--- src/rtl/cycle_mode_ctrl.sv ---
// Button front-end and mode/setup sequencer for the cycle computer.
// Debounces Trip/Mode, classifies short/long/chord events, drives the wheel-size block.
module cycle_mode_ctrl #(
  parameter int unsigned DEBOUNCE_CYCLES = 16,
  parameter int unsigned LONG_CYCLES     = 2048,
  parameter int unsigned SETUP_TIMEOUT   = 1048576
) (
  input  logic       clock,
  input  logic       nRst,
  input  logic       nTripBtn,
  input  logic       nModeBtn,
  input  logic       ws_ready,
  output logic       nTrip,
  output logic       nMode,
  output logic       ws_en,
  output logic [1:0] mode,
  output logic       trip_clear,
  output logic       in_setup
);

  localparam int unsigned DW = $clog2(DEBOUNCE_CYCLES + 1);
  localparam int unsigned LW = $clog2(LONG_CYCLES + 1);
  localparam int unsigned TW = $clog2(SETUP_TIMEOUT + 1);

  typedef enum logic [1:0] {RUN, CLEAR, SETUP} state_t;

  // index 0 = Trip, index 1 = Mode
  logic [1:0]    sync1, sync2, db, db_q, used;
  logic [DW-1:0] db_cnt [2];
  logic [LW-1:0] hold   [2];
  logic          chord_act, ws_q;
  logic [TW-1:0] idle;
  state_t        state;

  logic          chord_c;
  logic [1:0]    long_c, short_c;
  logic          ws_rise_c;

  // 2-flop synchroniser and per-button debounce counter
  always_ff @(posedge clock or negedge nRst) begin
    if (!nRst) begin
      sync1 <= 2'b11;
      sync2 <= 2'b11;
      db    <= 2'b11;
      for (int i = 0; i < 2; i++) db_cnt[i] <= '0;
    end else begin
      sync1 <= {nModeBtn, nTripBtn};
      sync2 <= sync1;
      for (int i = 0; i < 2; i++) begin
        if (sync2[i] == db[i]) begin
          db_cnt[i] <= '0;
        end else if (db_cnt[i] == DW'(DEBOUNCE_CYCLES - 1)) begin
          db_cnt[i] <= '0;
          db[i]     <= sync2[i];
        end else begin
          db_cnt[i] <= db_cnt[i] + DW'(1);
        end
      end
    end
  end

  // Event classification; a chord outranks a long event in the same cycle
  always_comb begin
    chord_c   = 1'b0;
    long_c    = 2'b00;
    short_c   = 2'b00;
    ws_rise_c = ws_ready & ~ws_q;
    chord_c   = ~db[0] & ~db[1] & ~chord_act;
    for (int i = 0; i < 2; i++) begin
      long_c[i]  = ~db[i] & (hold[i] == LW'(LONG_CYCLES - 1)) & ~used[i] & ~chord_act & ~chord_c;
      short_c[i] = db[i] & ~db_q[i] & ~used[i] & ~chord_act;
    end
  end

  // Per-press bookkeeping: hold time, whether the press was consumed, chord lockout
  always_ff @(posedge clock or negedge nRst) begin
    if (!nRst) begin
      db_q      <= 2'b11;
      used      <= 2'b00;
      chord_act <= 1'b0;
      ws_q      <= 1'b0;
      for (int i = 0; i < 2; i++) hold[i] <= '0;
    end else begin
      db_q      <= db;
      ws_q      <= ws_ready;
      chord_act <= chord_c | (chord_act & ~(db[0] & db[1]));
      for (int i = 0; i < 2; i++) begin
        used[i] <= db[i] ? 1'b0 : (used[i] | long_c[i] | chord_c);
        if (db[i])
          hold[i] <= '0;
        else if (hold[i] != LW'(LONG_CYCLES - 1))
          hold[i] <= hold[i] + LW'(1);
      end
    end
  end

  // Mode/setup sequencer with registered outputs
  always_ff @(posedge clock or negedge nRst) begin
    if (!nRst) begin
      state      <= RUN;
      nTrip      <= 1'b1;
      nMode      <= 1'b1;
      ws_en      <= 1'b0;
      mode       <= 2'd0;
      trip_clear <= 1'b0;
      in_setup   <= 1'b0;
      idle       <= '0;
    end else begin
      nTrip      <= 1'b1;
      nMode      <= 1'b1;
      trip_clear <= 1'b0;
      case (state)
        RUN: begin
          if (chord_c) begin
            nTrip <= 1'b0;
            nMode <= 1'b0;
          end else if (long_c[0]) begin
            trip_clear <= 1'b1;
          end else if (short_c[1]) begin
            mode <= mode + 2'd1;
          end else if (long_c[1]) begin
            state    <= ws_ready ? CLEAR : SETUP;
            ws_en    <= 1'b1;
            in_setup <= 1'b1;
            idle     <= '0;
          end
        end
        CLEAR: begin
          nTrip <= 1'b0;
          nMode <= 1'b0;
          state <= SETUP;
          idle  <= '0;
        end
        SETUP: begin
          if (ws_rise_c) begin
            state    <= RUN;
            ws_en    <= 1'b0;
            in_setup <= 1'b0;
          end else if (chord_c || idle == TW'(SETUP_TIMEOUT - 1)) begin
            nTrip    <= 1'b0;
            nMode    <= 1'b0;
            state    <= RUN;
            ws_en    <= 1'b0;
            in_setup <= 1'b0;
          end else if (short_c[0]) begin
            nTrip <= 1'b0;
            idle  <= '0;
          end else if (short_c[1]) begin
            nMode <= 1'b0;
            idle  <= '0;
          end else if (|long_c) begin
            idle <= '0;
          end else begin
            idle <= idle + TW'(1);
          end
        end
        default: state <= RUN;
      endcase
    end
  end

endmodule
--- config.mk ---
export PLATFORM = asap7
export DESIGN_NAME = cycle_mode_ctrl
export DESIGN_NICKNAME = d
export VERILOG_FILES = /design/src/rtl/cycle_mode_ctrl.sv
export SDC_FILE = /design/constraint.sdc
export NUM_CORES = 1
export LEC_CHECK = 0
export ABC_AREA = 1
export BUFFER_PORTS_ARGS = -buffer_cell BUFx4_ASAP7_75t_R
export CAP_MARGIN = 5
export CORE_MARGIN = 1.2
export CORE_UTILIZATION = 35
export CORNER = BC
export DETAILED_ROUTE_END_ITERATION = 6
export SLEW_MARGIN = 20
export SYNTH_ARGS = -nofsm -noshare
export SYNTH_HDL_FRONTEND = slang
export SYNTH_SLANG_ARGS = --single-unit
--- constraint.sdc ---
# times in ps, capacitances in fF
create_clock -name clock -period 290 [get_ports clock]
set_clock_uncertainty 5 [all_clocks]
set_input_delay 29 -clock clock [delete_from_list [all_inputs] [get_ports clock]]
set_output_delay 29 -clock clock [all_outputs]
set_load 0.5 [all_outputs]
# == After elaboration in Yosys (flattened, before gate mapping) ==
# Cells that the tools add are included.
# op_classes
addsub,6
n_mul,0
n_div,0
order_cmp,0
eq_ne,18
shift,0
n_mux,48
bitwise_logic,37
n_reduce_logical,13
# ops
operator,count
$mux W21,9
$pmux W21 S3,1
$mux W12,4
$add A12 B1 Y12 const B,2
$eq A12 B11 Y1 const B,2
$ne A12 B11 Y1 const B,2
$add A21 B1 Y21 const B,1
$eq A21 B20 Y1 const B,1
$mux W5,4
$and A1 B1 Y1,19
$mux W1,19
$mux W2,7
$not A1 Y1,13
$ne A2 B2 Y1 const B,6
$add A5 B1 Y5 const B,2
$eq A5 B4 Y1 const B,2
$reduce_and A7 Y1,1
$pmux W1 S3,2
$pmux W2 S3,1
$reduce_and A6 Y1,1
$reduce_bool A2 Y1,3
$or A1 B1 Y1,5
$reduce_and A5 Y1,1
$reduce_and A2 Y1,2
other kinds (11),12
# word_totals
regBits,75
latch_bits,0
mem_bits_rw,0
romBits,0
word_cells,141
n_memories,0

# == Depth between registers and ports, before layout ==
# Gate-level depths: netlist of the first run.
# logic_depth
word_depth,12
depth_mapped,11
mapped_depth_nobuf,10

# == Worst setup path before layout of the first run ==
# OpenSTA, ideal clock, no wires.
# synth_path
path_kind,register to register
startpoint,register hold[0] in the netlist's numbering
endpoint,register idle[0]
setup_time_ps,15.1
arrival_ps,207.3
required_ps,269.9
setup_slack_ps,62.6
stages_incl_launch_ff,10
cell_sequence,DFFASRHQNx1 > NOR2x2 > NAND3x2 > NOR2x2 > NAND2x2 > NOR2x2 > NOR2x2 > BUFx4 > NAND2x1 > AOI21x1
# synth_via
elab_chain_cells,12
elab_cells_between_ends,14
# synth_rtl
item,line,source
from (decl),30,logic [LW-1:0] hold [2];
"from (signal, indexed assignment)",92,hold[i] <= hold[i] + LW'(1);
$eq A12 B11 Y1 (*),70,long_c[i] = ~db[i] & (hold[i] == LW'(LONG_CYCLES - 1)) & ~used[i] & ~chord_act & ~chord_c;
$and A1 B1 Y1 (*) (4 in a row),70,
$reduce_or A2 Y1,151,end else if (|long_c) begin
$mux W21,151,
$mux W21,148,end else if (short_c[1]) begin
$mux W21,145,end else if (short_c[0]) begin
$mux W21,139,end else if (chord_c || idle == TW'(SETUP_TIMEOUT - 1)) begin
$mux W21,135,if (ws_rise_c) begin
$pmux W21 S3,112,case (state)
to (signal assigned),154,idle <= idle + TW'(1);
to (decl),32,logic [TW-1:0] idle;
# Mark *: on every way between the ends. The rest lies on a longest branch, timed or not. The select of a mux whose other input is x is not followed.
# A chain may end at the register's enable or synchronous reset.

# == Worst setup path in the final report of the first run ==
# layout_path
startpoint,register hold[0] in the netlist's numbering
endpoint,register idle[14]
# The elaborated chain is that of the path after synthesis.

==> run metrics, run 1 <==
Die Ht=15.7 microns; most instantiated cells after synthesis=DFFASRHQNx1, INVx1, NAND2x1; Synth Flop Type=DFFASRHQNx1; fraction of final layout cells sized beyond drive strength 1=19.8%; Max stage delay on crit path=55 ps; Iteration-0 DRC Markers=78; Critical Path RT=319 ps; fin. max-slew vios=0; Compound-Gate Fraction of Synth Area=17.6%; CTS tree=built; Antenna Nets Post-Route=0; status=finished with violations; wire length on M4=49 microns; DP Wirelength=658 microns; total track usage=5.10%; reg-to-reg startpoint=hold[0]; num rows=48; Post-Syn Area=61.6 sq um; max-capacitance violation count=0; asr flop ratio synth=100%; reg2reg setup slack=33 ps; Yosys cell types=34; overall via count from detail_route=3,753; DR vias/cell=6.03; H-Tree Depth=3; slowest CP cell=DFFASRHQNx1; vias in the first global route=3,581; wire per inst=1.53 microns; WL M2=394 microns; largest cells by area after synthesis=DFFASRHQNx1, AOI21x1, NAND2x1, XOR2x2, NOR2x1; full die area=246 sq um; crit path time final=257 ps; CP delay by family, top=simple AND/OR/NAND/NOR gates; postcts setup bufs=0; die width=15.7 microns; Worst setup SP type=flip-flop; failing checks=hold timing; total detailed-routing wirelength=950 microns; Worst-Margin Slew=159 ps; Final Cycle Share=88.7%; xor/xnor share of the synthesized area=5.99%; Final Hold Fails=4; Port Buf Inserts=11; Warnings, synthesis=1; Max FO, Critical Path=21; Reg2Reg Depth=8; Layout area overhead=14.2%; Multi-input gate area=29.1 sq um; Critical Path, Cell by Cell=NOR2x2 -> NAND3x2 -> NOR2x2 -> NAND2x2 -> NOR2x2 -> NOR2x2 -> NAND2x1 -> AOI21x1; Leak Pwr=35.3 nW; VDD IR max=2690 uV; Post-Synthesis Cells=425; DRC errors left=0; Fill cells=861; RSZ-0062 raised after global routing=false; Num Clock Sinks=75; adder-cell share of the synthesized area=0.213%; DR pass1 iterations=3; largest net degree at the start of global routing=76; IO Pins=12; Final Wtd Congestion=0.535; top-area cell type share of the netlist area=46.1%; register area=28.4 sq um; cts bufs inserted=9; clock root cell=BUFx4; Core Box Area=171 sq um; Reg-to-Reg End=idle[14]; Critical Path AT=287 ps; Post-Syn Area per Cell=0.145 sq um; largest family of logic cells by synthesized area=simple AND/OR/NAND/NOR gates; Slew HR=50.3%; ant diodes=0; cell mode on critical path=NOR2x2; dpl cells=599; initial core utilization=36.1%; #FFs+latches synth=75; Setup TNS=0 ps; Hold Slack=-0.899 ps; PwrDens=10,200 nW/um^2; CP Capture Type=flip-flop; clock latency on the worst-skew pair=48 ps; Final setup viols=0; WS Path Type=reg -> reg; Clock transition at path regs=17 ps; final net count=527; sequential fraction of the synthesis area=46.1%; fin cells=622; worst hold path type=in -> async; clock buffer depth=2; WP buf/inv=0; Max Clk Rate=3890 MHz; first-pass GRT wire length=1.64 mm; Synth area leader=DFFASRHQNx1; Simple-Gate Fraction of Synth Area=23.3%; CTS resizes=0; most frequent cell after synthesis=DFFASRHQNx1; CTS Hold Buffers Added=6; GRT overflow=0; WL M3=478 microns
layout by cell type (no fill, tap or decap), drive strengths merged, types with 4 or more instances in the layout:
master | synthesis | final
DFFASRHQN | 75 | 75
TIEHI | 1 | 75
INV | 67 | 70
NAND2 | 54 | 54
AOI21 | 50 | 50
NOR2 | 39 | 39
BUF | 12 | 36
AND3 | 23 | 23
AO21 | 22 | 22
XOR2 | 21 | 21
AND2 | 14 | 14
OAI21 | 12 | 12
OA21 | 8 | 8
NAND3 | 5 | 5
OR2 | 4 | 4
power breakdown:
part / internal (W) / switching, W
Clock: 0.000131 / 0.000139
Sequential: 0.000303 / 0.0000362
Combinational: 0.0000499 / 0.0000558
layout make-up:
| cell class | count | area share [%] |
|---|---|---|
| Clock inverter | 3 | 0.352 |
| Tie cell | 75 | 4.66 |
| Tap cell | 96 | 3.98 |
| Clock buffer | 12 | 2.07 |
| Timing Repair Buffer | 24 | 3.04 |
| Multi-Input combinational cell | 270 | 41.3 |
| Inverter | 67 | 4.25 |
| Sequential cell | 75 | 40.4 |
logic make-up after synthesis:
| kind of cell | count (synthesis) |
|---|---|
| buffers and inverters | 79 |
| adder cells (fa/ha/maj) | 1 |
| AND/OR/NAND/NOR | 148 |
| flip-flops | 75 |
| AO/OA/AOI/OAI | 98 |
| other | 1 |
| XOR/XNOR | 23 |
registers in the layout (all words and copies together) (netlist names):
signal / cells
hold: 24
idle: 21
db_cnt: 10
db: 2
db_q: 2
mode: 2
state: 2
sync1: 2
sync2: 2
used: 2
chord_act: 1
in_setup: 1
nMode: 1
nTrip: 1
trip_clear: 1
ws_q: 1
worst reg2reg max path: stages, from the launching register on:
cell         delay (ps)
DFFASRHQNx1          55
NOR2x2               21
NAND3x2              24
NOR2x2               20
NAND2x2              28
NOR2x2               18
NOR2x2               40
NAND2x1              23
AOI21x1              11
layer usage:
metal / part of all wire (%) / global-route usage, %
M4: 5.2 / 1.25
M7: 0 / 0
M5: 2.8 / 2.25
M2: 41 / 11.1
M6: 0 / 0
M3: 50 / 10.2
worst max-delay path by stage:
stage,cells after the start,end,start
6_report,8,idle[14],hold[0]
3_5_place_dp,8,idle[5],hold[0]
4_1_cts,8,idle[5],hold[0]
2_1_floorplan,9,idle[0],hold[0]
5_1_grt,8,idle[5],hold[0]
3_3_place_gp,8,idle[15],hold[0]
through the flow:
step	hold slack [ps]	util [%]	power (W)	area (sq um)	worst slack (ps)
after floorplan	-1.79	-	0.000432	64.9	62.6
after global placement	26.3	39.9	0.000449	68.1	43.0
after detailed placement	26.3	39.9	0.000451	68.1	37.0
after CTS	0.369	41.1	0.000723	70.3	33.2
after global routing	1.46	41.2	0.000742	70.4	22.5
final	-0.899	41.2	0.000715	70.4	32.7
Note: power is estimated with default switching activity, not from simulation.
==> run 2: changes to the inputs <==
Clock period 290 ps to 320 ps, I/O delays scaled along.
==> run 2 against run 1 <==
  * The run still ends with hold timing unresolved
  * Cell count fell by 0.16%
  * Die area unchanged
  * Worst hold slack worse by 4.6 ps
  * Sequential power down 9.1%
  * Maximum frequency rose by 0.15%
  * Cell area is the same
  * Critical path depth stayed put
  * Clock power shrank 7%
  * Clock-buffer cell count grew 1
  * Largest power group unchanged
==> run metrics, run 2 (synthesis results as in run 1) <==
DRC errors left=0; clock root cell=BUFx4; total track usage=4.95%; GRT overflow=0; Critical Path, Cell by Cell=NOR2x2 -> NAND3x2 -> NOR2x2 -> NAND2x2 -> NOR2x2 -> NOR2x2 -> NAND2x1 -> AOI21x1; Multi-input gate area=29.1 sq um; DR pass1 iterations=5; Fill cells=845; postcts setup bufs=0; num rows=48; reg2reg setup slack=63 ps; Antenna Nets Post-Route=0; overall via count from detail_route=3,710; Max Clk Rate=3890 MHz; Worst setup SP type=flip-flop; most flop-heavy register=hold; Layout area overhead=14.2%; initial core utilization=36.1%; final net count=525; H-Tree Depth=3; Leak Pwr=35.3 nW; CP Capture Type=flip-flop; Port Buf Inserts=11; failing checks=hold timing; biggest regs=hold x24, idle x21, db_cnt x10; final core utilization=41.2%; Critical Path RT=348 ps; Final Hold Fails=2; Max FO, Critical Path=21; Num Clock Sinks=75; max FFs per register=24; Setup TNS=0 ps; Max stage delay on crit path=54 ps; slowest CP cell=DFFASRHQNx1; Slew HR=39.8%; register area=28.4 sq um; WS Path Type=reg -> reg; cts bufs inserted=9; Setup WS post-layout=63.1 ps; clock buffer depth=2; status=finished with violations; first-pass GRT wire length=1.59 mm; Core Box Area=171 sq um; Die Ht=15.7 microns; VDD IR max=3630 uV; Clock transition at path regs=17 ps; DR vias/cell=5.97; Iteration-0 DRC Markers=66; full die area=246 sq um; total detailed-routing wirelength=923 microns; crit path time final=257 ps; DP Wirelength=649 microns; Critical Path AT=285 ps; RSZ-0062 raised after global routing=false; Worst-Margin Slew=193 ps; vias in the first global route=3,596; worst hold path type=in -> async; die width=15.7 microns; fin. max-slew vios=0; IO Pins=12; largest net degree at the start of global routing=76; PwrDens=9300 nW/um^2; Final setup viols=0; fraction of final layout cells sized beyond drive strength 1=19.6%; ant diodes=0; Setup Slack @ Placement=68.2 ps; Hold Slack=-5.49 ps; commonest cells after routing, fill and taps aside=DFFASRHQNx1, TIEHIx1, INVx1; CTS tree=built; max-capacitance violation count=0; clock latency on the worst-skew pair=47 ps; Final Cycle Share=80.3%; wire per inst=1.49 microns; cell mode on critical path=NOR2x2; Final Wtd Congestion=0.528
-- run 2: layout make-up --
| class | count | share of cell area (%) |
|---|---|---|
| clock buffer | 13 | 2.30 |
| clock inverter | 3 | 0.331 |
| inverter | 67 | 4.25 |
| multi-input combinational | 270 | 41.3 |
| sequential | 75 | 40.4 |
| tap | 96 | 3.98 |
| tie | 75 | 4.66 |
| timing repair buffer | 22 | 2.84 |
-- run 2: power by group --
group          total (W)  switching (W)  internal [W]
clock network   0.000252       0.000124      0.000128
registers       0.000308      0.0000327      0.000275
logic          0.0000950      0.0000502     0.0000449
total           0.000655       0.000207      0.000448
-- run 2: worst paths after layout --
| check | depth (start not counted) | to | startpoint |
|---|---|---|---|
| max reg2reg | 8 | idle[1] | hold[0] |
| min | 1 | mode[0] | nRst |
| max | 8 | idle[1] | hold[0] |
| min in group clock | 3 | sync1[1] | nModeBtn |
| max in group asynchronous | 1 | sync1[1] | nRst |
| min reg2reg | 1 | sync2[1] | sync1[1] |
-- run 2: layer usage --
| layer | GRT usage [%] | wire length, microns | up-vias | part of all wire [%] |
|---|---|---|---|---|
| M4 | 1.72 | 52 | 17 | 5.6 |
| M3 | 10.0 | 472 | 93 | 51 |
| M1 | - | - | 1461 | - |
| M6 | 0 | 0 | 0 | 0 |
| M5 | 1.54 | 19 | 0 | 2.1 |
| M7 | 0 | 0 | - | 0 |
| M2 | 10.8 | 380 | 2139 | 41 |
-- run 2: metrics by stage --
stage | hold WS (ps) | instances | area (sq um) | power (W)
3_5_place_dp | 26.7 | 599 | 68.1 | 0.000408
5_1_grt | 1.88 | 621 | 70.4 | 0.000681
2_1_floorplan | 1.21 | 499 | 64.9 | 0.000392
6_report | -5.49 | 621 | 70.4 | 0.000655
4_1_cts | 3.98 | 621 | 70.4 | 0.000663
3_3_place_gp | 26.5 | 599 | 68.1 | 0.000407
-- run 2: worst max-delay path: cells and delay by family (launching register included) --
| family | cells | cell delay, ps |
|---|---|---|
| DFF | 1 | 54 |
| AOI/OAI and AO/OA | 1 | 11 |
| and+or+nand+nor | 7 | 161 |
-- run 2: what timing repair did --
| action | CTS | global route |
|---|---|---|
| hold buffers | 6 | 0 |
| gates resized for setup | 0 | 0 |
| endpoints found under the hold margin | 4 | 0 |
==> run 3: changes to the inputs <==
Clock period 320 ps to 255 ps, I/O delays scaled along.
==> run 3 against run 2 <==
  * Sequential power up 25%
  * Cell count up 1.9%
  * Non-clock buffer count grew 12
  * The run now ends clean
==> run metrics, run 3 (synthesis results as in run 1) <==
clock latency on the worst-skew pair=48 ps; Final Cycle Share=94.8%; slowest CP cell=DFFASRHQNx1; Reg2Reg Depth=9; Reg-to-Reg End=idle[3]; VDD IR max=2870 uV; status=finished clean; Layout area overhead=15.9%; Port Buf Inserts=11; Die Ht=15.7 microns; Core Box Area=171 sq um; GRT overflow=0; Leak Pwr=36.9 nW; cell mode on critical path=NOR2x2; Setup TNS=0 ps; H-Tree Depth=3; DR pass1 iterations=3; vias in the first global route=3,665; DRC errors left=0; Slew HR=59.5%; switching power total=0.000266 W; reg-to-reg startpoint=hold[0]; Critical Path RT=284 ps; Final Hold Fails=0; worst hold path type=in -> async; Clock transition at path regs=18 ps; PwrDens=11,400 nW/um^2; total detailed-routing wirelength=962 microns; fin. max-slew vios=0; Max FO, Critical Path=21; CP Capture Type=flip-flop; total power=0.000813 W; overall via count from detail_route=3,814; largest net degree at the start of global routing=62; IO Pins=12; Num Clock Sinks=75; fraction of final layout cells sized beyond drive strength 1=21.4%; Max stage delay on crit path=55 ps; initial core utilization=36.1%; Critical Path AT=270 ps; Fill cells=929; crit path time final=242 ps; Clk pwr share=37.5%; clock buffer depth=2; DR vias/cell=6.03; Worst-Margin Slew=130 ps; num rows=48; Flop pwr share=47.5%; CTS tree=built; max-capacitance violation count=0; Critical Path, Cell by Cell=NOR2x2 -> NAND3x2 -> NOR2x2 -> NAND2x2 -> NOR2x2 -> NOR2x2 -> BUFx6f -> NAND2x1 -> AOI21x1; most flop-heavy register=hold; Hold Slack=5.12 ps; ant diodes=0; RSZ-0062 raised after global routing=false; full die area=246 sq um; biggest regs=hold x24, idle x21, db_cnt x10; max FFs per register=24; Max Clk Rate=4140 MHz; DP Wirelength=669 microns; total track usage=5.11%; P_int=0.000547 W; CTS resizes=0; Final Wtd Congestion=0.541; Final setup viols=0; WS Path Type=reg -> reg; cts bufs inserted=9; clock root cell=BUFx4; wire per inst=1.52 microns; Comb power frac=15.0%; first-pass GRT wire length=1.64 mm; commonest cells after routing, fill and taps aside=DFFASRHQNx1, TIEHIx1, INVx1; Iteration-0 DRC Markers=77; reg2reg setup slack=13 ps; switching power share of the total=32.7%; final net count=537; die width=15.7 microns; Worst setup SP type=flip-flop; Antenna Nets Post-Route=0
-- run 3: changes by cell type in the layout (fill, tap and decap cells not counted), sizes merged --
cell,delta
BUF,+12
-- run 3: area by class of cell --
cell class / count / area (sq um) / area share (%)
multi-input combinational: 270 / 29.1 / 40.7
clock inverter: 3 / 0.248 / 0.347
timing repair buffer: 34 / 3.16 / 4.43
tap: 96 / 2.80 / 3.92
inverter: 67 / 2.99 / 4.18
clock buffer: 13 / 1.47 / 2.06
sequential: 75 / 28.4 / 39.8
tie: 75 / 3.28 / 4.59
-- run 3: worst max-delay path by stage --
stage                        from  endpoint  slack, ps
final                     hold[0]   idle[3]         13
after floorplan           hold[0]   idle[0]         28
after global placement    hold[0]   idle[7]         20
after detailed placement  hold[0]   idle[9]         15
after global routing      hold[0]   idle[9]          4
after CTS                 hold[0]   idle[3]         12
-- run 3: metrics by stage --
stage               worst slack (ps)  instance area [sq um]  utilization, %  instances
finish                          13.2                   71.4            41.8        633
global route                    3.72                   71.4            41.8        633
CTS                             12.2                   71.0            41.6        628
detailed placement              15.2                   68.6            40.1        602
global placement                19.9                   68.6            40.1        602
floorplan                       27.6                   64.9               -        499
-- run 3: routing by layer --
metal	vias to the layer above	wire, microns	global-route usage, %
M1	1485	-	-
M2	2206	397	11.3
M3	109	490	10.3
M4	14	54	1.64
M5	0	19	1.70
M6	0	0	0
M7	-	0	0
-- run 3: power by group through the flow --
stage	sequential, W	combinational (W)	clock (W)
6_report	0.000386	0.000122	0.000305
5_1_grt	0.000389	0.000130	0.000324
4_1_cts	0.000386	0.000123	0.000311
3_5_place_dp	0.000395	0.000119	0
3_3_place_gp	0.000394	0.000117	0
2_1_floorplan	0.000391	0.000101	0
-- run 3: critical path: cells and delay by family (launching register included) --
| family | cells | cell delay (ps) |
|---|---|---|
| AOI/OAI and AO/OA | 1 | 10 |
| buffers and inverters | 1 | 23 |
| DFF | 1 | 55 |
| and+or+nand+nor | 7 | 127 |
-- run 3: what timing repair did --
item / in CTS / in global routing
hold buffers: 10 / 0
endpoints found under the hold margin: 32 / 0
setup endpoints to repair: 0 / 16
setup buffers: 0 / 5
